Note: the PDK is modified. The flow below ran on IHP SG13G2 with a modified .lib file, in which the cells' delays, pin capacitances and power were randomly rescaled. The results are therefore not those of the original IHP SG13G2. The other PDK files (.lef, .gds, wire RC) are unchanged.

## config.mk

```make
export PLATFORM = ihp-sg13g2
export DESIGN_NAME = dyn_mem_bkgp_arbiter
export DESIGN_NICKNAME = d
export VERILOG_FILES = /design/src/rtl/dyn_mem_pkg.sv /design/src/rtl/dyn_mem_rr_starve_sel.sv /design/src/rtl/dyn_mem_bkgp_arbiter.sv
export SDC_FILE = /design/constraint.sdc
export NUM_CORES = 1
export LEC_CHECK = 0
export BUFFER_PORTS_ARGS = -buffer_cell sg13g2_buf_2
export CAP_MARGIN = 20
export CORE_AREA = 24 24 274 277
export CTS_BUF_LIST = sg13g2_buf_8
export CTS_CLUSTER_DIAMETER = 100
export DETAILED_ROUTE_END_ITERATION = 6
export DIE_AREA = 0 0 298 301
export GPL_TIMING_DRIVEN = 0
export LIB_FILES = /design/modified/sg13g2_stdcell_typ_1p20V_25C.lib
export PLACE_DENSITY = 0.7
export SLEW_MARGIN = 0
export SYNTH_ARGS = -nofsm -noshare
export SYNTH_HDL_FRONTEND = slang
export SYNTH_SLANG_ARGS = --single-unit
```

## constraint.sdc

```tcl
create_clock -name clk_i -period 2.1 [get_ports clk_i]
set_clock_uncertainty 0.15 [all_clocks]
set_input_delay 0.42 -clock clk_i [delete_from_list [all_inputs] [get_ports clk_i]]
set_output_delay 0.42 -clock clk_i [all_outputs]
set_load 0.005 [all_outputs]
```

## src/rtl/dyn_mem_pkg.sv

```systemverilog
// dyn_mem_pkg: shared TCDM request/response types and arbiter constants
package dyn_mem_pkg;
    localparam int STARVE_CNT_W = 8;
    localparam int TCDM_ADDR_W  = 32;
    localparam int TCDM_DATA_W  = 64;

    typedef logic [STARVE_CNT_W-1:0] starve_cnt_t;

    typedef struct packed {
        logic                     req;
        logic [TCDM_ADDR_W-1:0]   addr;
        logic [TCDM_DATA_W-1:0]   wdata;
        logic                     we;
        logic [TCDM_DATA_W/8-1:0] strb;
    } tcdm_req_t;

    typedef struct packed {
        logic                   rvalid;
        logic                   ecc_err;
        logic [TCDM_DATA_W-1:0] rdata;
    } tcdm_rsp_t;
endpackage

```

## src/rtl/dyn_mem_rr_starve_sel.sv

```systemverilog
// dyn_mem_rr_starve_sel: winner is locked requester, else lowest starving, else round-robin from ptr
module dyn_mem_rr_starve_sel #(
    parameter int NUM_REQ = 4,
    parameter int IDX_W   = $clog2(NUM_REQ)
) (
    input  logic [NUM_REQ-1:0] req,
    input  logic [NUM_REQ-1:0] starve,
    input  logic               lock_vld,
    input  logic [IDX_W-1:0]   lock_idx,
    input  logic [IDX_W-1:0]   ptr,
    output logic [IDX_W-1:0]   winner
);
    logic [IDX_W-1:0] st_idx, rr_idx, j;
    logic             st_hit;

    // Downward scans so the last hit is the lowest index / closest to ptr
    always_comb begin
        st_idx = '0;
        st_hit = 1'b0;
        rr_idx = ptr;
        j      = '0;
        for (int i = NUM_REQ - 1; i >= 0; i--) begin
            if (req[i] && starve[i]) begin
                st_idx = IDX_W'(i);
                st_hit = 1'b1;
            end
            j = IDX_W'((int'(ptr) + i) % NUM_REQ);
            if (req[j]) rr_idx = j;
        end
        winner = (lock_vld && req[lock_idx]) ? lock_idx : st_hit ? st_idx : rr_idx;
    end
endmodule

```

## src/rtl/dyn_mem_bkgp_arbiter.sv

```systemverilog
// dyn_mem_bkgp_arbiter: N-to-1 TCDM bank-group port arbiter with lock, starvation guard and 1-cycle response routing
module dyn_mem_bkgp_arbiter
    import dyn_mem_pkg::*;
#(
    parameter int NUM_REQ               = 4,
    parameter int BANK_GROUP_DATA_WIDTH = 64,
    parameter int ADDR_WIDTH            = 32,
    parameter int STARVE_LIMIT          = 8
) (
    input  logic                                               clk_i,
    input  logic                                               rst_ni,
    input  logic [NUM_REQ-1:0]                                 inp_tcdm_req_i,
    input  logic [NUM_REQ-1:0][ADDR_WIDTH-1:0]                 inp_tcdm_addr_i,
    input  logic [NUM_REQ-1:0][BANK_GROUP_DATA_WIDTH-1:0]      inp_tcdm_wdata_i,
    input  logic [NUM_REQ-1:0]                                 inp_tcdm_we_i,
    input  logic [NUM_REQ-1:0][BANK_GROUP_DATA_WIDTH/8-1:0]    inp_tcdm_strb_i,
    output logic [NUM_REQ-1:0]                                 inp_tcdm_gnt_o,
    output logic [NUM_REQ-1:0]                                 inp_tcdm_rvalid_o,
    output logic [NUM_REQ-1:0]                                 inp_tcdm_ecc_err_o,
    output logic [NUM_REQ-1:0][BANK_GROUP_DATA_WIDTH-1:0]      inp_tcdm_rdata_o,
    output logic                                               out_tcdm_req_o,
    output logic [ADDR_WIDTH-1:0]                              out_tcdm_addr_o,
    output logic [BANK_GROUP_DATA_WIDTH-1:0]                   out_tcdm_wdata_o,
    output logic                                               out_tcdm_we_o,
    output logic [BANK_GROUP_DATA_WIDTH/8-1:0]                 out_tcdm_strb_o,
    input  logic                                               out_tcdm_gnt_i,
    input  logic                                               out_tcdm_rvalid_i,
    input  logic                                               out_tcdm_ecc_err_i,
    input  logic [BANK_GROUP_DATA_WIDTH-1:0]                   out_tcdm_rdata_i
);
    localparam int IDX_W = $clog2(NUM_REQ);

    logic [IDX_W-1:0]   ptr_q, lock_idx_q, rsp_idx_q, winner;
    logic               lock_vld_q, rsp_vld_q, hs;
    starve_cnt_t        cnt_q [NUM_REQ];
    logic [NUM_REQ-1:0] starve;
    logic               unused_rvalid;

    // Downstream is fixed latency 1, so its rvalid carries no routing information
    assign unused_rvalid = out_tcdm_rvalid_i;

    always_comb begin
        starve = '0;
        for (int i = 0; i < NUM_REQ; i++) starve[i] = cnt_q[i] == starve_cnt_t'(STARVE_LIMIT);
    end

    dyn_mem_rr_starve_sel #(
        .NUM_REQ (NUM_REQ),
        .IDX_W   (IDX_W)
    ) u_sel (
        .req      (inp_tcdm_req_i),
        .starve   (starve),
        .lock_vld (lock_vld_q),
        .lock_idx (lock_idx_q),
        .ptr      (ptr_q),
        .winner   (winner)
    );

    assign out_tcdm_req_o   = |inp_tcdm_req_i;
    assign hs               = out_tcdm_req_o & out_tcdm_gnt_i;
    assign out_tcdm_addr_o  = out_tcdm_req_o ? inp_tcdm_addr_i[winner] : '0;
    assign out_tcdm_wdata_o = out_tcdm_req_o ? inp_tcdm_wdata_i[winner] : '0;
    assign out_tcdm_we_o    = out_tcdm_req_o & inp_tcdm_we_i[winner];
    assign out_tcdm_strb_o  = out_tcdm_req_o ? inp_tcdm_strb_i[winner] : '0;
    assign inp_tcdm_gnt_o   = hs ? NUM_REQ'(1) << winner : '0;

    // Gating with rst_ni keeps a response registered just before reset from leaking out
    assign inp_tcdm_rvalid_o  = (rsp_vld_q & rst_ni) ? NUM_REQ'(1) << rsp_idx_q : '0;
    assign inp_tcdm_ecc_err_o = inp_tcdm_rvalid_o & {NUM_REQ{out_tcdm_ecc_err_i}};
    assign inp_tcdm_rdata_o   = {NUM_REQ{out_tcdm_rdata_i}};

    always_ff @(posedge clk_i) begin
        if (!rst_ni) begin
            ptr_q      <= '0;
            lock_vld_q <= 1'b0;
            lock_idx_q <= '0;
            rsp_vld_q  <= 1'b0;
            rsp_idx_q  <= '0;
            for (int i = 0; i < NUM_REQ; i++) cnt_q[i] <= '0;
        end else begin
            lock_vld_q <= out_tcdm_req_o & ~out_tcdm_gnt_i;
            if (out_tcdm_req_o && !out_tcdm_gnt_i) lock_idx_q <= winner;
            rsp_vld_q <= hs;
            if (hs) begin
                rsp_idx_q <= winner;
                ptr_q     <= (winner == IDX_W'(NUM_REQ - 1)) ? '0 : winner + 1'b1;
            end
            for (int i = 0; i < NUM_REQ; i++)
                cnt_q[i] <= (inp_tcdm_req_i[i] && !inp_tcdm_gnt_o[i]) ? (starve[i] ? cnt_q[i] : cnt_q[i] + 1'b1) : '0;
        end
    end
endmodule

```

## ihp-sg13g2_excerpts/config.mk

```make
# Some lines of ihp-sg13g2/config.mk
# The design's config.mk overrides what is set with ?=.
export DONT_USE_CELLS += \
sg13g2_lgcp_1 \
sg13g2_sighold \
sg13g2_slgcp_1 \
sg13g2_dfrbp_2
export MIN_ROUTING_LAYER    ?= Metal2
export MAX_ROUTING_LAYER    ?= Metal5
```

## ihp-sg13g2_excerpts/tech.lef

```lef
# Some lines of ihp-sg13g2/lef/sg13g2_tech.lef
LAYER Metal1
  TYPE ROUTING ;
  DIRECTION HORIZONTAL ;
  PITCH 0.42 ;
  WIDTH 0.16 ;
END Metal1
LAYER Metal2
  TYPE ROUTING ;
  DIRECTION VERTICAL ;
  PITCH 0.48 ;
  WIDTH 0.20 ;
END Metal2
LAYER Metal3
  TYPE ROUTING ;
  DIRECTION HORIZONTAL ;
  PITCH 0.42 ;
  WIDTH 0.20 ;
END Metal3
LAYER Metal4
  TYPE ROUTING ;
  DIRECTION VERTICAL ;
  PITCH 0.48 ;
  WIDTH 0.20 ;
END Metal4
LAYER Metal5
  TYPE ROUTING ;
  DIRECTION HORIZONTAL ;
  PITCH 0.42 ;
  WIDTH 0.20 ;
END Metal5
# Some lines of ihp-sg13g2/lef/sg13g2_stdcell.lef
SITE CoreSite
  CLASS CORE ;
  SIZE 0.48 BY 3.78 ;
END CoreSite
```

## ihp-sg13g2_excerpts/setRC.tcl

```tcl
# Some lines of ihp-sg13g2/setRC.tcl
# kohm/um and pF/um, for estimates until the routed wires are extracted.
set_layer_rc -layer Metal2 -resistance 2.53519E-03 -capacitance 1.69121E-04
set_layer_rc -layer Metal3 -resistance 1.54329E-03 -capacitance 1.82832E-04
set_layer_rc -layer Metal4 -resistance 6.31424E-04 -capacitance 1.66454E-04
set_layer_rc -layer Metal5 -resistance 6.84051E-04 -capacitance 8.57431E-05
set_wire_rc -signal -resistance 2.07259E-03 -capacitance 1.73072E-04
set_wire_rc -clock -resistance 2.48603E-03 -capacitance 1.44812E-04
```

## ihp-sg13g2_excerpts/modified/cells.lib

```liberty
/* modified .lib: these are not the original PDK's values */
/* Excerpt of the modified library that the flow read. Cells: for some kinds of gate, the type with
   the most instances after synthesis (run 1). Some cells of the worst setup path after layout (run
   1) are included. Delay tables are given for some arcs of that path, cut to the rows and columns
   near its slews and loads. Of an arc's conditions, only those that set its delay on the path are
   kept. The other tables are samples, cut to their first index points. Everything else is left out.
   */
/* /design/modified/sg13g2_stdcell_typ_1p20V_25C.lib (modified) */
library (sg13g2_stdcell_typ_1p20V_25C) {
  delay_model : table_lookup;
  capacitive_load_unit (1,pf);
  leakage_power_unit : "1pW";
  time_unit : "1ns";
  voltage_unit : "1V";
  nom_voltage : 1.2;
  power_lut_template (POWER_7x7ds1) {
    variable_1 : input_transition_time;
    variable_2 : total_output_net_capacitance;
  }
  lu_table_template (TIMING_DELAY_7x7ds1) {
    variable_1 : input_net_transition;
    variable_2 : total_output_net_capacitance;
  }
  power_lut_template (passive_POWER_7x1ds1) {
    variable_1 : input_transition_time;
  }
  cell (sg13g2_a22oi_1) {
    area : 10.8486;
    cell_leakage_power : 111.092;
    pin (Y) {
      direction : "output";
      function : "!((A1*A2)+(B1*B2))";
      max_capacitance : 0.3;
      timing () {
        related_pin : "A2";
        timing_sense : negative_unate;
        timing_type : combinational;
        when : "(A1 * B1)";
        cell_rise (TIMING_DELAY_7x7ds1) {
          index_1 ("0.0186, 0.0966");
          index_2 ("0.001, 0.0234");
          values ( \
            "0.0386766, 0.121067", \
            "0.0576054, 0.142349" \
          );
        }
      }
    }
    pin (A1) {
      direction : "input";
      capacitance : 0.00415884;
    }
    pin (A2) {
      direction : "input";
      capacitance : 0.00414822;
    }
    pin (B1) {
      direction : "input";
      capacitance : 0.00407075;
    }
    pin (B2) {
      direction : "input";
      capacitance : 0.00404062;
    }
  }
  cell (sg13g2_and2_1) {
    area : 9.072;
    cell_leakage_power : 121.097;
    pin (X) {
      direction : "output";
      function : "(A*B)";
      max_capacitance : 0.3;
      timing () {
        related_pin : "A";
        timing_sense : positive_unate;
        timing_type : combinational;
        cell_rise (TIMING_DELAY_7x7ds1) {
          index_1 ("0.0186, 0.0966");
          index_2 ("0.001, 0.0234, 0.039");
          values ( \
            "0.0424304, 0.0864525, 0.114422", \
            "0.0630318, 0.107677, 0.135598" \
          );
        }
      }
    }
    pin (A) {
      direction : "input";
      capacitance : 0.00305107;
    }
    pin (B) {
      direction : "input";
      capacitance : 0.00304334;
    }
  }
  cell (sg13g2_buf_1) {
    area : 7.2576;
    cell_leakage_power : 88.2536;
    pin (X) {
      direction : "output";
      function : "A";
      max_capacitance : 0.3;
      internal_power () {
        related_pin : "A";
        rise_power (POWER_7x7ds1) {
          index_1 ("0.0186, 0.0966");
          index_2 ("0.001, 0.0234, 0.039");
          values ( \
            "0.00285721, 0.00306221, 0.00305695", \
            "0.00272152, 0.00288955, 0.00292795" \
          );
        }
      }
    }
    pin (A) {
      direction : "input";
      capacitance : 0.00239919;
    }
  }
  cell (sg13g2_buf_8) {
    area : 23.5872;
    pin (X) {
      direction : "output";
      function : "A";
      max_capacitance : 2.4;
      timing () {
        related_pin : "A";
        timing_sense : positive_unate;
        timing_type : combinational;
        cell_fall (TIMING_DELAY_7x7ds1) {
          index_1 ("0.0186, 0.0966");
          index_2 ("0.001, 0.1872, 0.312");
          values ( \
            "0.0498022, 0.101581, 0.129799", \
            "0.0791564, 0.131891, 0.160156" \
          );
        }
      }
    }
    pin (A) {
      direction : "input";
      capacitance : 0.00907973;
    }
  }
  cell (sg13g2_dfrbpq_1) {
    area : 48.9888;
    cell_leakage_power : 592.199;
    pin (Q) {
      direction : "output";
      function : "IQ";
      max_capacitance : 0.3;
      timing () {
        related_pin : "CLK";
        timing_sense : non_unate;
        timing_type : rising_edge;
        cell_rise (TIMING_DELAY_7x7ds1) {
          index_1 ("0.0186, 0.0966");
          index_2 ("0.001, 0.0234, 0.039");
          values ( \
            "0.0875347, 0.124071, 0.148328", \
            "0.108574, 0.145433, 0.169755" \
          );
        }
      }
    }
    pin (CLK) {
      direction : "input";
      capacitance : 0.00268659;
      internal_power () {
        rise_power (passive_POWER_7x1ds1) {
          index_1 ("0.0186, 0.0966");
          values ( \
            "0.00762229, 0.00735574" \
          );
        }
      }
    }
    pin (D) {
      direction : "input";
      capacitance : 0.00137703;
    }
    pin (RESET_B) {
      direction : "input";
      capacitance : 0.00493406;
    }
    ff (IQ,IQN) {
      clear : "RESET_B'";
      clocked_on : "CLK";
      next_state : "D";
    }
  }
  cell (sg13g2_inv_1) {
    area : 5.4432;
    cell_leakage_power : 62.3732;
    pin (Y) {
      direction : "output";
      function : "!(A)";
      max_capacitance : 0.3;
      timing () {
        related_pin : "A";
        timing_sense : negative_unate;
        timing_type : combinational;
        cell_fall (TIMING_DELAY_7x7ds1) {
          index_1 ("0.0966, 0.174");
          index_2 ("0.001, 0.0234");
          values ( \
            "0.0261916, 0.077781", \
            "0.0332685, 0.100251" \
          );
        }
      }
    }
    pin (A) {
      direction : "input";
      capacitance : 0.0030395;
    }
  }
  cell (sg13g2_mux2_1) {
    area : 18.144;
    cell_leakage_power : 261.119;
    pin (X) {
      direction : "output";
      function : "(!S*A0)+(S*A1)";
      max_capacitance : 0.3;
      timing () {
        related_pin : "S";
        timing_sense : positive_unate;
        timing_type : combinational;
        when : "(!A0 * A1)";
        cell_fall (TIMING_DELAY_7x7ds1) {
          index_1 ("0.0186, 0.0966, 0.174");
          index_2 ("0.001, 0.0234");
          values ( \
            "0.0855025, 0.137541", \
            "0.109589, 0.161808", \
            "0.126944, 0.180225" \
          );
        }
      }
      internal_power () {
        related_pin : "S";
        rise_power (POWER_7x7ds1) {
          index_1 ("0.0186, 0.0966");
          index_2 ("0.001, 0.0234, 0.039");
          values ( \
            "0.0056276, 0.00586357, 0.00588062", \
            "0.00557097, 0.00579497, 0.00583118" \
          );
        }
      }
    }
    pin (A0) {
      direction : "input";
      capacitance : 0.00294738;
    }
    pin (A1) {
      direction : "input";
      capacitance : 0.00305769;
    }
    pin (S) {
      direction : "input";
      capacitance : 0.00535333;
    }
  }
  cell (sg13g2_nand2_1) {
    area : 7.2576;
    cell_leakage_power : 105.619;
    pin (Y) {
      direction : "output";
      function : "!(A*B)";
      max_capacitance : 0.3;
      timing () {
        related_pin : "A";
        timing_sense : negative_unate;
        timing_type : combinational;
        cell_rise (TIMING_DELAY_7x7ds1) {
          index_1 ("0.0186, 0.0966");
          index_2 ("0.001, 0.0234");
          values ( \
            "0.0127221, 0.0486418", \
            "0.0244751, 0.0725273" \
          );
        }
      }
    }
    pin (A) {
      direction : "input";
      capacitance : 0.00282821;
    }
    pin (B) {
      direction : "input";
      capacitance : 0.00291856;
    }
  }
  cell (sg13g2_nor2_1) {
    area : 7.2576;
    cell_leakage_power : 67.9973;
    pin (Y) {
      direction : "output";
      function : "!(A+B)";
      max_capacitance : 0.3;
    }
    pin (A) {
      direction : "input";
      capacitance : 0.00349678;
    }
    pin (B) {
      direction : "input";
      capacitance : 0.00335692;
    }
  }
  cell (sg13g2_nor2b_2) {
    area : 12.7008;
    pin (Y) {
      direction : "output";
      function : "!(A+!B_N)";
      max_capacitance : 0.6;
      timing () {
        related_pin : "B_N";
        timing_sense : positive_unate;
        timing_type : combinational;
        cell_fall (TIMING_DELAY_7x7ds1) {
          index_1 ("0.0186, 0.0966");
          index_2 ("0.001, 0.0468");
          values ( \
            "0.0462327, 0.0856528", \
            "0.0705144, 0.110627" \
          );
        }
      }
    }
    pin (A) {
      direction : "input";
      capacitance : 0.0065224;
    }
    pin (B_N) {
      direction : "input";
      capacitance : 0.00308254;
    }
  }
  cell (sg13g2_o21ai_1) {
    area : 9.072;
    cell_leakage_power : 110.177;
    pin (Y) {
      direction : "output";
      function : "!((A1+A2)*B1)";
      max_capacitance : 0.3;
      timing () {
        related_pin : "A2";
        timing_sense : negative_unate;
        timing_type : combinational;
        cell_fall (TIMING_DELAY_7x7ds1) {
          index_1 ("0.0966, 0.174");
          index_2 ("0.001, 0.0234");
          values ( \
            "0.0569347, 0.153554", \
            "0.0684969, 0.179863" \
          );
        }
      }
    }
    pin (A1) {
      direction : "input";
      capacitance : 0.00384357;
    }
    pin (A2) {
      direction : "input";
      capacitance : 0.00380828;
    }
    pin (B1) {
      direction : "input";
      capacitance : 0.00365898;
    }
  }
  cell (sg13g2_or2_1) {
    area : 9.072;
    cell_leakage_power : 124.087;
    pin (X) {
      direction : "output";
      function : "(A+B)";
      max_capacitance : 0.3;
      timing () {
        related_pin : "A";
        timing_sense : positive_unate;
        timing_type : combinational;
        cell_rise (TIMING_DELAY_7x7ds1) {
          index_1 ("0.0186, 0.0966, 0.174");
          index_2 ("0.001, 0.0234, 0.039");
          values ( \
            "0.0326927, 0.0709578, 0.0961489", \
            "0.0542476, 0.0928162, 0.118038", \
            "0.0681483, 0.107221, 0.132419" \
          );
        }
      }
    }
    pin (A) {
      direction : "input";
      capacitance : 0.00237;
    }
    pin (B) {
      direction : "input";
      capacitance : 0.00220524;
    }
  }
  cell (sg13g2_tiehi) {
    area : 7.2576;
    cell_leakage_power : 48.7755;
    pin (L_HI) {
      direction : "output";
      function : "1";
    }
  }
  cell (sg13g2_xor2_1) {
    area : 14.5152;
    cell_leakage_power : 170.032;
    pin (X) {
      direction : "output";
      function : "(A^B)";
      max_capacitance : 0.3;
      timing () {
        related_pin : "A";
        timing_sense : non_unate;
        timing_type : combinational;
        cell_rise (TIMING_DELAY_7x7ds1) {
          index_1 ("0.0186, 0.0966, 0.174");
          index_2 ("0.001, 0.0234");
          values ( \
            "0.0411083, 0.133467", \
            "0.0611377, 0.156637", \
            "0.073395, 0.176141" \
          );
        }
      }
    }
    pin (A) {
      direction : "input";
      capacitance : 0.00540055;
    }
    pin (B) {
      direction : "input";
      capacitance : 0.00482747;
    }
  }
}
```

The following results are with the modified .lib, not the original.
* Yosys cells after proc, flatten, opt, wreduce, memory -nomap -nowiden
Memory sizes are Yosys's and may differ from the RTL's. Cells that the tools add are included.
Cells by class: $add $sub $neg 8, multiply operators 0, divide/modulo/power cells 0, magnitude comparators 6, equal/unequal tests 5, shift operators 2, multiplexer cells 52, bitwise logic cells 10, reductions and logical operators 16
Operators with widths (number):
- 64-bit binary-select mux with 2-bit select | 1
- 64-bit 2-to-1 mux | 2
- 8-bit 2-to-1 mux | 14
- 32-bit binary-select mux with 2-bit select | 1
- 32-bit 2-to-1 mux | 2
- 8-bit by 1-bit adder with 8-bit output (second input constant) | 4
- 8-bit by 4-bit equality test with 1-bit output (second input constant) | 4
- 2-bit 2-to-1 mux | 11
- 2-bit by 3-bit < comparator with 1-bit output (second input constant) | 6
- 8-bit binary-select mux with 2-bit select | 1
- 1-bit binary-select mux with 2-bit select | 6
- 1-bit 2-to-1 mux | 12
- 1-bit logical AND | 10
- 4-bit 2-to-1 mux | 2
- 1-bit by 2-bit left shift with 4-bit output (first input constant) | 2
- 1-bit zero test | 5
- 2-bit by 1-bit adder with 2-bit output (second input constant) | 2
- 2-bit adder (second input constant) | 2
- 1-bit bitwise AND | 4
- 4-bit bitwise AND | 1
- 1-bit bitwise OR | 4
- 4-bit OR reduction | 1
- 2-bit equality test (second input constant) | 1
- 1-bit inverter | 1
Word-level totals: flip-flop bits (word level) 8, bits in latches 0, bits in writable memories 32, bits in read-only memories 0, input port bits 493, output and inout port bits 374, memories kept 1
Memory list:
- cnt_q | words 4, width 8, read ports 4, clocked after Yosys merged registers in 0, wr ports 4, line dyn_mem_bkgp_arbiter.sv:35 | starve_cnt_t cnt_q [NUM_REQ];

* Longest topological paths before layout
Gate-level depths: netlist (run 1).
depth after elaboration 15, mapped depth 13, mapped depth without buffers 7

* Modules after synthesis
From an unflattened synthesis (run 1), not the netlist that was laid out.
Unflattened totals: cell total of the unflattened synthesis 771, area total of the unflattened synthesis 12176.4 µm²
By module, submodules not included:
- dyn_mem_bkgp_arbiter | times used 1, cells an instance 733, area each 11788.2 µm², sequential area each 1959.6 µm²
- dyn_mem_rr_starve_sel | times used 1, cells an instance 38, area each 388.2 µm², sequential area each 0.0 µm²

* Worst setup path after synthesis (run 1)
Ideal clock, no wire load.
path type input-to-output, start input inp_tcdm_req_i[3], end output out_tcdm_strb_o[0], data arrival time 1.207 ns, required time 1.530 ns, slack 0.323 ns, stages 11, cell sequence buf_4 > mux2_1 > nand3_1 > buf_2 > buf_4 > buf_4 > buf_2 > mux2_1 > mux2_1 > a22oi_1 > inv_1
On the way: word-level cells in the longest chain between the ends 11
Ends and longest elaborated chain:
- start, declared | line dyn_mem_bkgp_arbiter.sv:12 | input logic [NUM_REQ-1:0] inp_tcdm_req_i,
- 1-bit binary-select mux with 2-bit select | line dyn_mem_rr_starve_sel.sv:28 | if (req[j]) rr_idx = j;
- 1-bit 2-to-1 mux (not written as such) | line dyn_mem_rr_starve_sel.sv:28
- 2-bit 2-to-1 mux (4 in series) | line dyn_mem_rr_starve_sel.sv:28
- 2-bit 2-to-1 mux (2 in series) | line dyn_mem_rr_starve_sel.sv:30 | winner = (lock_vld && req[lock_idx]) ? lock_idx : st_hit ? st_idx : rr_idx;
- 8-bit binary-select mux with 2-bit select | line dyn_mem_bkgp_arbiter.sv:64 | assign out_tcdm_strb_o = out_tcdm_req_o ? inp_tcdm_strb_i[winner] : '0;
- 8-bit 2-to-1 mux (not written as such) | line dyn_mem_bkgp_arbiter.sv:64
- 8-bit 2-to-1 mux (*) | line dyn_mem_bkgp_arbiter.sv:64
- end, declared | line dyn_mem_bkgp_arbiter.sv:25 | output logic [BANK_GROUP_DATA_WIDTH/8-1:0] out_tcdm_strb_o,
Mark *: on every way between the ends. The rest lies on a longest branch, timed or not. The select of a mux whose other input is x is not followed.

* Worst setup path after layout (run 1)
start input inp_tcdm_req_i[0], end output out_tcdm_wdata_o[31]
On the way: word-level cells in the longest chain between the ends 11
Ends and longest elaborated chain:
- 1-bit binary-select mux with 2-bit select | line dyn_mem_rr_starve_sel.sv:28
- 1-bit 2-to-1 mux (not written as such) | line dyn_mem_rr_starve_sel.sv:28
- 2-bit 2-to-1 mux (4 in series) | line dyn_mem_rr_starve_sel.sv:28
- 2-bit 2-to-1 mux (2 in series) | line dyn_mem_rr_starve_sel.sv:30
- 64-bit binary-select mux with 2-bit select | line dyn_mem_bkgp_arbiter.sv:62 | assign out_tcdm_wdata_o = out_tcdm_req_o ? inp_tcdm_wdata_i[winner] : '0;
- 64-bit 2-to-1 mux (not written as such) | line dyn_mem_bkgp_arbiter.sv:62
- 64-bit 2-to-1 mux (*) | line dyn_mem_bkgp_arbiter.sv:62
- end, declared | line dyn_mem_bkgp_arbiter.sv:23 | output logic [BANK_GROUP_DATA_WIDTH-1:0] out_tcdm_wdata_o,
Marked as above.

* Cells and area after synthesis (run 1), for the excerpt's cell types
Instances and area:
- mux2_1 | number 633, area of all instances 11485.2 µm²
- buf_1 | number 283, area of all instances 2053.9 µm²
- inv_1 | number 112, area of all instances 609.6 µm²
- a22oi_1 | number 107, area of all instances 1160.8 µm²
- buf_8 | number 41, area of all instances 967.1 µm²
- dfrbpq_1 | number 40, area of all instances 1959.6 µm²
- nor2_1 | number 33, area of all instances 239.5 µm²
- nand2_1 | number 20, area of all instances 145.2 µm²
- xor2_1 | number 17, area of all instances 246.8 µm²
- o21ai_1 | number 11, area of all instances 99.8 µm²
- and2_1 | number 9, area of all instances 81.6 µm²
- or2_1 | number 6, area of all instances 54.4 µm²
- tiehi | number 1, area of all instances 7.3 µm²
- types not in the excerpt (23) | number 148, area of all instances 1647.5 µm²
- all cells | number 1461, area of all instances 20758.1 µm²

* Slew, load and delay along the final worst setup path (run 1)
Loads are pin plus wire capacitance. Wire resistance can move a delay away from a plain table lookup.
Launch: path type input-to-output, input arrival 0.4200 ns
Arcs:
- buf_16 | arc A to X, transitions fall to fall, input wire delay 0.0006 ns, slew at the input 0.0012 ns, fanout 2, output load 0.0276 pF, arc delay 0.0469 ns, arrival at the output 0.4675 ns
- buf_16 | arc A to X, transitions fall to fall, input wire delay 0.0008 ns, slew at the input 0.0162 ns, fanout 7, output load 0.0302 pF, arc delay 0.0530 ns, arrival at the output 0.5213 ns
- nor2b_2 | arc B_N to Y, transitions fall to fall, input wire delay 0.0003 ns, slew at the input 0.0169 ns, fanout 2, output load 0.0090 pF, arc delay 0.0525 ns, arrival at the output 0.5741 ns
- a21o_1 | arc B1 to X, transitions fall to fall, input wire delay 0.0001 ns, slew at the input 0.0204 ns, fanout 1, output load 0.0082 pF, arc delay 0.0703 ns, arrival at the output 0.6446 ns
- a221oi_1 | arc A2 to Y, transitions fall to rise, input wire delay 0.0001 ns, slew at the input 0.0260 ns, fanout 2, output load 0.0100 pF, arc delay 0.1268 ns, arrival at the output 0.7714 ns
- o21ai_1 | arc A2 to Y, transitions rise to fall, input wire delay 0.0001 ns, slew at the input 0.1174 ns, fanout 1, output load 0.0119 pF, arc delay 0.1087 ns, arrival at the output 0.8803 ns
- buf_8 | arc A to X, transitions fall to fall, input wire delay 0.0001 ns, slew at the input 0.0788 ns, fanout 7, output load 0.0816 pF, arc delay 0.0938 ns, arrival at the output 0.9742 ns
- buf_16 | arc A to X, transitions fall to fall, input wire delay 0.0028 ns, slew at the input 0.0373 ns, fanout 8, output load 0.1326 pF, arc delay 0.0715 ns, arrival at the output 1.0484 ns
- buf_16 | arc A to X, transitions fall to fall, input wire delay 0.0094 ns, slew at the input 0.0369 ns, fanout 3, output load 0.0381 pF, arc delay 0.0618 ns, arrival at the output 1.1196 ns
- buf_16 | arc A to X, transitions fall to fall, input wire delay 0.0012 ns, slew at the input 0.0185 ns, fanout 8, output load 0.0687 pF, arc delay 0.0582 ns, arrival at the output 1.1790 ns
- mux2_1 | arc S to X, transitions fall to fall, input wire delay 0.0019 ns, slew at the input 0.0223 ns, fanout 1, output load 0.0100 pF, arc delay 0.1075 ns, arrival at the output 1.2884 ns
- a22oi_1 | arc A2 to Y, transitions fall to rise, input wire delay 0.0002 ns, slew at the input 0.0424 ns, fanout 1, output load 0.0186 pF, arc delay 0.1095 ns, arrival at the output 1.3980 ns
- inv_1 | arc A to Y, transitions rise to fall, input wire delay 0.0005 ns, slew at the input 0.1179 ns, fanout 1, output load 0.0035 pF, arc delay 0.0343 ns, arrival at the output 1.4328 ns
- buf_2 | arc A to X, transitions fall to fall, input wire delay 0.0000 ns, slew at the input 0.0228 ns, fanout 1, output load 0.0088 pF, arc delay 0.0580 ns, arrival at the output 1.4908 ns
End of the path: data arrival time 1.4909 ns, required time 1.5300 ns, slack 0.0391 ns

The following results are with the modified .lib, not the original.
==> impl_results.md, run 1 <==
- Initial antenna violation count: 0
- Setup TNS: 0 ns
- Core area: 0.0623 mm2
- Die Y: 301 um
- PortBufs: 796
- H-tree levels: 3
- Initial Util: 33.3%
- Chip Width: 298 um
- Compound-gate portion of the synthesized area: 6.52%
- Status: finished clean
- Maxcap violations: 0
- Comb power frac: 73.1%
- Worst hold path class: reg -> reg
- Vias: 14,000
- Syn Inst Count: 1,461
- Clock Power Share: 8.7%
- Worst Tran Pin Value: 0.206 ns
- Req. time, crit path: 1.53 ns
- Fmax: 485 MHz
- Delay-heaviest family, CP: buffers and inverters
- Mean Syn Cell Area: 14.2 um2
- Worst vdd ir: 2.19 mV
- Area growth syn-to-layout: 50.6%
- Pwr per Cell Area: 130 mW/mm2
- TAP cells: 0
- Ratio of cells with drive above 1 in the final layout: 42.5%
- Worst path buffer plus inverter count: 8
- Synth top area cells: mux2_1 (55%), buf_1 (9.9%), dfrbpq_1 (9.4%)
- CTS tree: built
- Fillers: 3,668
- Pleak: 1890 nW
- Antenna Cells: 0
- Largest net degree at the start of global routing: 9
- CTS sink cnt: 40
- PnR worst setup slack: 0.0391 ns
- Gpl congestion: 0.682
- Initial DRC Count: 1,029
- Boundary Pins: 867
- Max incr delay on CP: 0.13 ns
- Clock transition at path regs: 0.02 ns
- Post-DRT Antenna Nets: 0
- Mapped Area: 0.0208 mm2
- Detailed placement HPWL: 83,300 um
- Metal2 WL: 47,900 um
- Row cnt: 66
- Xor/xnor share of the synthesized area: 2.03%
- Simple-gate share of the synthesized area: 6.35%
- Final hold vios: 0
- # setup viols final: 0
- Crit path DAT: 1.49 ns
- Total power: 4.06 mW
- WL per Instance: 38.6 um
- Wire length on Metal4: 4220 um
- Post-place setup slack: -0.542 ns
- P_int: 2.19 mW
- Drt drc: 0
- Metal3 WL post-DR: 41,300 um
- Top cells by count, synth: mux2_1 (633), buf_1 (283), inv_1 (112), a22oi_1 (107), buf_2 (42)
- Synth warn: 1
- Crit path time final: 2.06 ns
- Die area: 0.0897 mm2
- Num CTS Buffers: 9
- Critical path peak fanout: 8
- GRT Residual Overflow: 0
- Area leader, netlist: mux2_1
- DR pass1 iterations: 4
- Cell with the most instances after synthesis: mux2_1
- Clk buf depth: 2
- Clock latency on the worst-skew pair: 0.13 ns
- Post-synth top flop: dfrbpq_1
- Seq cells post-synth: 40
- Vias in the first global route: 13,900
- Crit-path cells: buf_16 -> buf_16 -> nor2b_2 -> a21o_1 -> a221oi_1 -> o21ai_1 -> buf_8 -> buf_16 -> buf_16 -> buf_16 -> mux2_1 -> a22oi_1 -> inv_1 -> buf_2
- Critical path's most frequent cell: buf_16
- Multiplexer share of the synthesized area: 55.3%
- GRT Overall Usage: 12.7%
- Fin crit share: 98.1%
- Max-slew violation count: 0
- Seq/Total Area, Yosys: 9.44%
- Routed WL: 93,600 um
- Main combinational cell family by area after synthesis: multiplexers
- RSZ-0062 raised after global routing: true
- Routed vias/inst: 5.75
- Final nets: 2,921
- Headroom to the max-slew limit: 91.8%
- Synth top area share: 55.3%
- Netlist cell types: 36
- Hold buffer count at CTS: 0
- Seq pwr share: 18.2%
- Max-fanout violation count: 0
- Worst Setup Path Type: in -> out
- Endpoint class of the critical path: primary output
- Switching power: 1.87 mW
- CP max stage cell: a221oi_1
- Root Driver: buf_8
- Sw frac: 46.0%
- Setup crit start kind: input pin
- Global-route wire length before repair: 124,000 um
## repair_timing
| item | 4_1_cts | 5_1_grt |
|---|---|---|
| endpoints found under the hold margin | 0 | 0 |
| setup buffers | 12 | 22 |
| resized for setup | 189 | 96 |
| endpoints found under the setup margin | 109 | 104 |
| pin swaps | 7 | 46 |
## flip-flops by register name (all words and copies together), names as in the netlist
register and count:
cnt_q 32, lock_idx_q 2, ptr_q 2, rsp_idx_q 2, lock_vld_q 1, rsp_vld_q 1
## placed cells by master, fill, tap and decap left out, types with 2 or more instances in the layout
master    count
a21oi_1       4
a221oi_1      3
a22oi_1     107
and2_1        8
and3_1        2
buf_1       306
buf_16       31
buf_2       851
buf_4        37
buf_8        81
dfrbpq_1     40
inv_1       108
inv_2         4
mux2_1      627
mux2_2        6
nand2_1      18
nand2_2       4
nand2b_1      6
nand3_1      10
nand4_1       8
nor2_1       32
nor2_2        8
nor2b_1       8
nor3_1       12
nor3_2        2
nor4_2        3
o21ai_1      11
or2_1         6
or3_1         2
or4_1         4
tiehi        40
xnor2_1      12
xor2_1       17
## power by group through the flow
stage	sequential (mW)	combinational (mW)	clock [mW]
3_5_place_dp	0.743	2.63	0
5_1_grt	0.739	3.20	0.393
3_3_place_gp	0.742	2.50	0
4_1_cts	0.738	2.76	0.364
2_1_floorplan	0.741	1.49	0
6_report	0.738	2.97	0.354
## area by class of cell
type,instances,area (um2),share of cell area [%]
flip-flops and latches,40,1960,6.27
multi-input cells,928,14600,46.7
repair buffers,922,9620,30.8
clock buffers,9,212,0.679
tie cells,40,290,0.928
plain buffers,375,3960,12.7
inverters,112,617,1.97
## worst paths after layout
path / from / to / slack (ns) / depth (start not counted)
worst max-delay path: inp_tcdm_req_i[0] / out_tcdm_wdata_o[31] / 0.04 / 14
worst min-delay path: cnt_q[0][7]$_SDFFE_PN0N_ / cnt_q[0][7]$_SDFFE_PN0N_ / 0.04 / 2
worst max register to register: cnt_q[1][4]$_SDFFE_PN0N_ / cnt_q[0][4]$_SDFFE_PN0N_ / 0.82 / 11
worst min register to register: cnt_q[0][7]$_SDFFE_PN0N_ / cnt_q[0][7]$_SDFFE_PN0N_ / 0.04 / 2
## logic make-up (layout without fill, tap and decap cells)
| logic type | after synthesis | after routing |
|---|---|---|
| and+or+nand+nor | 140 | 140 |
| AOI/OAI and AO/OA | 126 | 126 |
| muxes | 633 | 633 |
| xor gates and xnor gates | 29 | 29 |
| buffers and inverters | 492 | 1418 |
| other | 1 | 40 |
| DFF | 40 | 40 |
## worst register-to-register path, delay by kind of cell, from the launching register on
| kind | cells | stage delay, ns |
|---|---|---|
| flip-flops | 1 | 0.10 |
| AND/OR/NAND/NOR | 5 | 0.42 |
| buffers and inverters | 4 | 0.29 |
| AO/OA/AOI/OAI | 2 | 0.26 |
## per-layer routing
metal | vias up | share of wire (%) | track usage, %
Metal5 | - | 0.10 | 0
Metal3 | 542 | 44 | 20.3
Metal4 | 13 | 4.5 | 0.809
Metal2 | 6599 | 51 | 30.9
Metal1 | 6800 | - | -
## per-stage QoR
stage	hold WS, ns	instance area [um2]	std cells	util, %
floorplan	0.0277	21000	1500	-
global placement	0.0378	28300	2296	45.4
detailed placement	0.0401	28900	2388	46.5
CTS	0.0441	30100	2408	48.4
global route	0.0551	31300	2426	50.2
finish	0.0406	31300	2426	50.2
(Power assumes the default switching activity.)
==> run 2: changes to the inputs <==
--- a/config.mk
+++ b/config.mk
@@ -7,14 +7,16 @@
 export LEC_CHECK = 0
 export BUFFER_PORTS_ARGS = -buffer_cell sg13g2_buf_2
 export CAP_MARGIN = 20
-export CORE_AREA = 24 24 274 277
+export CELL_PAD_IN_SITES_DETAIL_PLACEMENT = 2
+export CELL_PAD_IN_SITES_GLOBAL_PLACEMENT = 2
+export CORE_MARGIN = 24
+export CORE_UTILIZATION = 26
 export CTS_BUF_LIST = sg13g2_buf_8
 export CTS_CLUSTER_DIAMETER = 100
 export DETAILED_ROUTE_END_ITERATION = 6
-export DIE_AREA = 0 0 298 301
 export GPL_TIMING_DRIVEN = 0
 export LIB_FILES = /design/modified/sg13g2_stdcell_typ_1p20V_25C.lib
-export PLACE_DENSITY = 0.7
+export PLACE_DENSITY = 0.91
 export SLEW_MARGIN = 0
 export SYNTH_ARGS = -nofsm -noshare
 export SYNTH_HDL_FRONTEND = slang
==> constraint.sdc (replaced) <==
create_clock -name clk_i -period 2.3 [get_ports clk_i]
set_clock_uncertainty 0.15 [all_clocks]
set_input_delay 0.46 -clock clk_i [delete_from_list [all_inputs] [get_ports clk_i]]
set_output_delay 0.46 -clock clk_i [all_outputs]
set_load 0.005 [all_outputs]
The following results are with the modified .lib, not the original.
==> run 2 against run 1 <==
  * Clock-buffer cell count unchanged
  * Sequential share of layout area up 0.26 points
  * First-iteration DRC count shrank 15%
  * Non-clock buffer count fell by 16
  * Flip-flop and latch count unchanged
  * Cell area down 4.0%
  * Die area grew 22%
  * Sequential power fell by 8.5%
  * Hold slack gained 0.0063 ns
  * Critical endpoint is now out_tcdm_wdata_o[45]
  * Largest cell class unchanged
  * Largest power group unchanged
  * Highest routed layer is now Metal4
==> impl_results.md, run 2 (synthesized netlist as in run 1, its figures left out) <==
- CTS tree: built
- Post-DRT Antenna Nets: 0 (unchanged)
- Routed WL: 109,000 um (+16%)
- Hold buffer count at CTS: 0 (unchanged)
- Worst Tran Pin Value: 0.234 ns (+0.0283 ns)
- Boundary Pins: 867 (unchanged)
- Max reg flops: 32 (unchanged)
- Largest net degree at the start of global routing: 9 (unchanged)
- GRT Overall Usage: 11.9% (-0.84 points)
- # setup viols final: 0 (unchanged)
- Fmax: 439 MHz
- Core area: 0.0789 mm2 (+27%)
- Max incr delay on CP: 0.15 ns (+0.02 ns)
- Register Area: 0.00196 mm2 (unchanged)
- GRT Residual Overflow: 0 (unchanged)
- Crit-path cells: buf_4 -> buf_4 -> nand2_1 -> a21o_1 -> a221oi_1 -> o21ai_1 -> buf_8 -> buf_16 -> buf_8 -> buf_2 -> mux2_1 -> a22oi_1 -> inv_1 -> buf_2
- Fillers: 5,639 (+54%)
- Detailed placement HPWL: 95,900 um (+15%)
- R2r endpoint: cnt_q[1][6]$_SDFFE_PN0N_
- Endpoint class of the critical path: primary output
- Biggest register: cnt_q
- Gpl congestion: 0.636 (-6.8%)
- Global-route wire length before repair: 140,000 um (+12%)
- Initial DRC Count: 870 (-15%)
- CP endpoint: out_tcdm_wdata_o[45]
- Reg-to-Reg Start: cnt_q[1][4]$_SDFFE_PN0N_
- Commonest non-fill, non-tap cell in the layout: buf_2
- Reg2Reg Setup Slack: 0.87 ns (+0.05 ns)
- Most frequent cells in the layout: buf_2 (861), mux2_1 (629), buf_1 (308)
- Req. time, crit path: 1.69 ns (+0.16 ns)
- Headroom to the max-slew limit: 90.7% (-1.1 points)
- Pleak: 2730 nW (+44%)
- Initial antenna violation count: 0 (unchanged)
- PortBufs: 796 (unchanged)
- Multi-input gate area: 0.0146 mm2 (about the same)
- Crit path DAT: 1.67 ns (+0.18 ns)
- Worst Setup SP: inp_tcdm_req_i[3]
- Post-place setup slack: -0.477 ns (+0.0651 ns)
- RSZ-0062 raised after global routing: true
- Max-fanout violation count: 0 (unchanged)
- Drt drc: 0 (unchanged)
- Row cnt: 74 (+12%)
- Num CTS Buffers: 9 (unchanged)
- Setup crit start kind: input pin
- Vias: 13,900 (-0.27%)
- PnR worst setup slack: 0.0221 ns (-0.0169 ns)
- Wire length on Metal4: 3660 um (-13%)
- Clock Power Share: 9.4% (+0.7 points)
- Max-slew violation count: 0 (unchanged)
- Comb power frac: 72.2% (-0.9 points)
- P_int: 1.87 mW (-15%)
- Switching power: 1.80 mW (-3.6%)
- Initial Util: 26.3% (-7.0 points)
- DR pass1 iterations: 7 (+3)
- CP max stage cell: a221oi_1
- TAP cells: 0 (unchanged)
- Critical path peak fanout: 8 (unchanged)
- Fin crit share: 99.0%
- Total power: 3.67 mW (-9.6%)
- Routed vias/inst: 5.77 (+0.36%)
- Metal3 WL post-DR: 44,000 um (+6.5%)
- Clk buf depth: 2 (unchanged)
- Maxcap violations: 0 (unchanged)
- Worst hold path class: reg -> reg
- Clock transition at path regs: 0.02 ns (about the same)
- Status: finished clean
- Vias in the first global route: 14,300 (+3.3%)
- CTS sink cnt: 40 (unchanged)
- Crit path time final: 2.28 ns
- Seq pwr share: 18.4% (+0.2 points)
- Clock latency on the worst-skew pair: 0.14 ns (about the same)
- Reg2Reg Depth: 13 (+2)
- Final nets: 2,905 (-0.55%)
- H-tree levels: 3 (unchanged)
- WL per Instance: 45.0 um (+17%)
- Final hold vios: 0 (unchanged)
- Metal2 WL: 60,900 um (+27%)
- Area growth syn-to-layout: 44.5%
- Root Driver: buf_8
- Die Y: 331 um (+9.8%)
- Chip Width: 331 um (+11%)
- Sw frac: 49.0% (+3.0 points)
- Die area: 0.109 mm2 (+22%)
- Worst Setup Path Type: in -> out
- Pwr per Cell Area: 122 mW/mm2 (-5.7%)
- Ratio of cells with drive above 1 in the final layout: 41.8% (-0.67 points)
- Worst vdd ir: 4.09 mV (+87%)
## run 2: final cells by class
cell class | instances | area share, %
multi-input cells | 928 | 48.6
tie cells | 40 | 0.967
inverters | 112 | 2.05
plain buffers | 380 | 12.4
diodes | 1 | 0.0181
repair buffers | 901 | 28.6
flip-flops and latches | 40 | 6.53
clock buffers | 9 | 0.707
## run 2: what timing repair did
action	4_1_cts	5_1_grt
hold endpoints to repair	0	0
pin swaps	0	7
resized for setup	101	69
setup buffers	0	13
setup endpoints to repair	107	101
## run 2: worst min-delay path by stage
stage	startpoint	endpoint	slack (ns)	cells past startpoint
floorplan	cnt_q[0][1]$_SDFFE_PN0N_	cnt_q[0][1]$_SDFFE_PN0N_	0.03	2
global placement	cnt_q[1][1]$_SDFFE_PN0N_	cnt_q[1][1]$_SDFFE_PN0N_	0.04	2
detailed placement	cnt_q[0][7]$_SDFFE_PN0N_	cnt_q[0][7]$_SDFFE_PN0N_	0.04	2
CTS	cnt_q[1][1]$_SDFFE_PN0N_	cnt_q[1][1]$_SDFFE_PN0N_	0.05	2
global route	cnt_q[0][1]$_SDFFE_PN0N_	cnt_q[0][1]$_SDFFE_PN0N_	0.06	2
finish	cnt_q[0][1]$_SDFFE_PN0N_	cnt_q[0][1]$_SDFFE_PN0N_	0.05	2
## run 2: critical path, delay by kind of cell
family	cells	cell delay, ns
buf+inv	8	0.61
simple gates	1	0.03
compound gates	4	0.44
mux	1	0.12
## run 2: routing by layer
| metal | track usage, % | vias to the layer above | share of wire [%] |
|---|---|---|---|
| Metal1 | - | 6750 | - |
| Metal5 | 0 | - | 0 |
| Metal4 | 0.361 | 0 | 3.4 |
| Metal2 | 30.9 | 6754 | 56 |
| Metal3 | 17.5 | 413 | 41 |
## run 2: per-stage QoR
step / hold slack [ns] / setup TNS [ns] / instances / util (%) / cell area [um2]
after floorplan: 0.0277 / 0 / 1500 / - / 21000
after global placement: 0.0399 / 0 / 2296 / 35.8 / 28300
after detailed placement: 0.0409 / -30.86 / 2388 / 36.6 / 28900
after CTS: 0.0478 / 0 / 2397 / 37.4 / 29500
after global routing: 0.0563 / -0.781 / 2410 / 38.0 / 30000
final: 0.0469 / 0 / 2411 / 38.0 / 30000
## run 2: power by group through the flow
stage	clock network, mW	logic [mW]	registers, mW
after global placement	0	2.33	0.678
after CTS	0.350	2.56	0.674
after global routing	0.377	2.86	0.675
final	0.347	2.65	0.675
after floorplan	0	1.36	0.677
after detailed placement	0	2.51	0.679
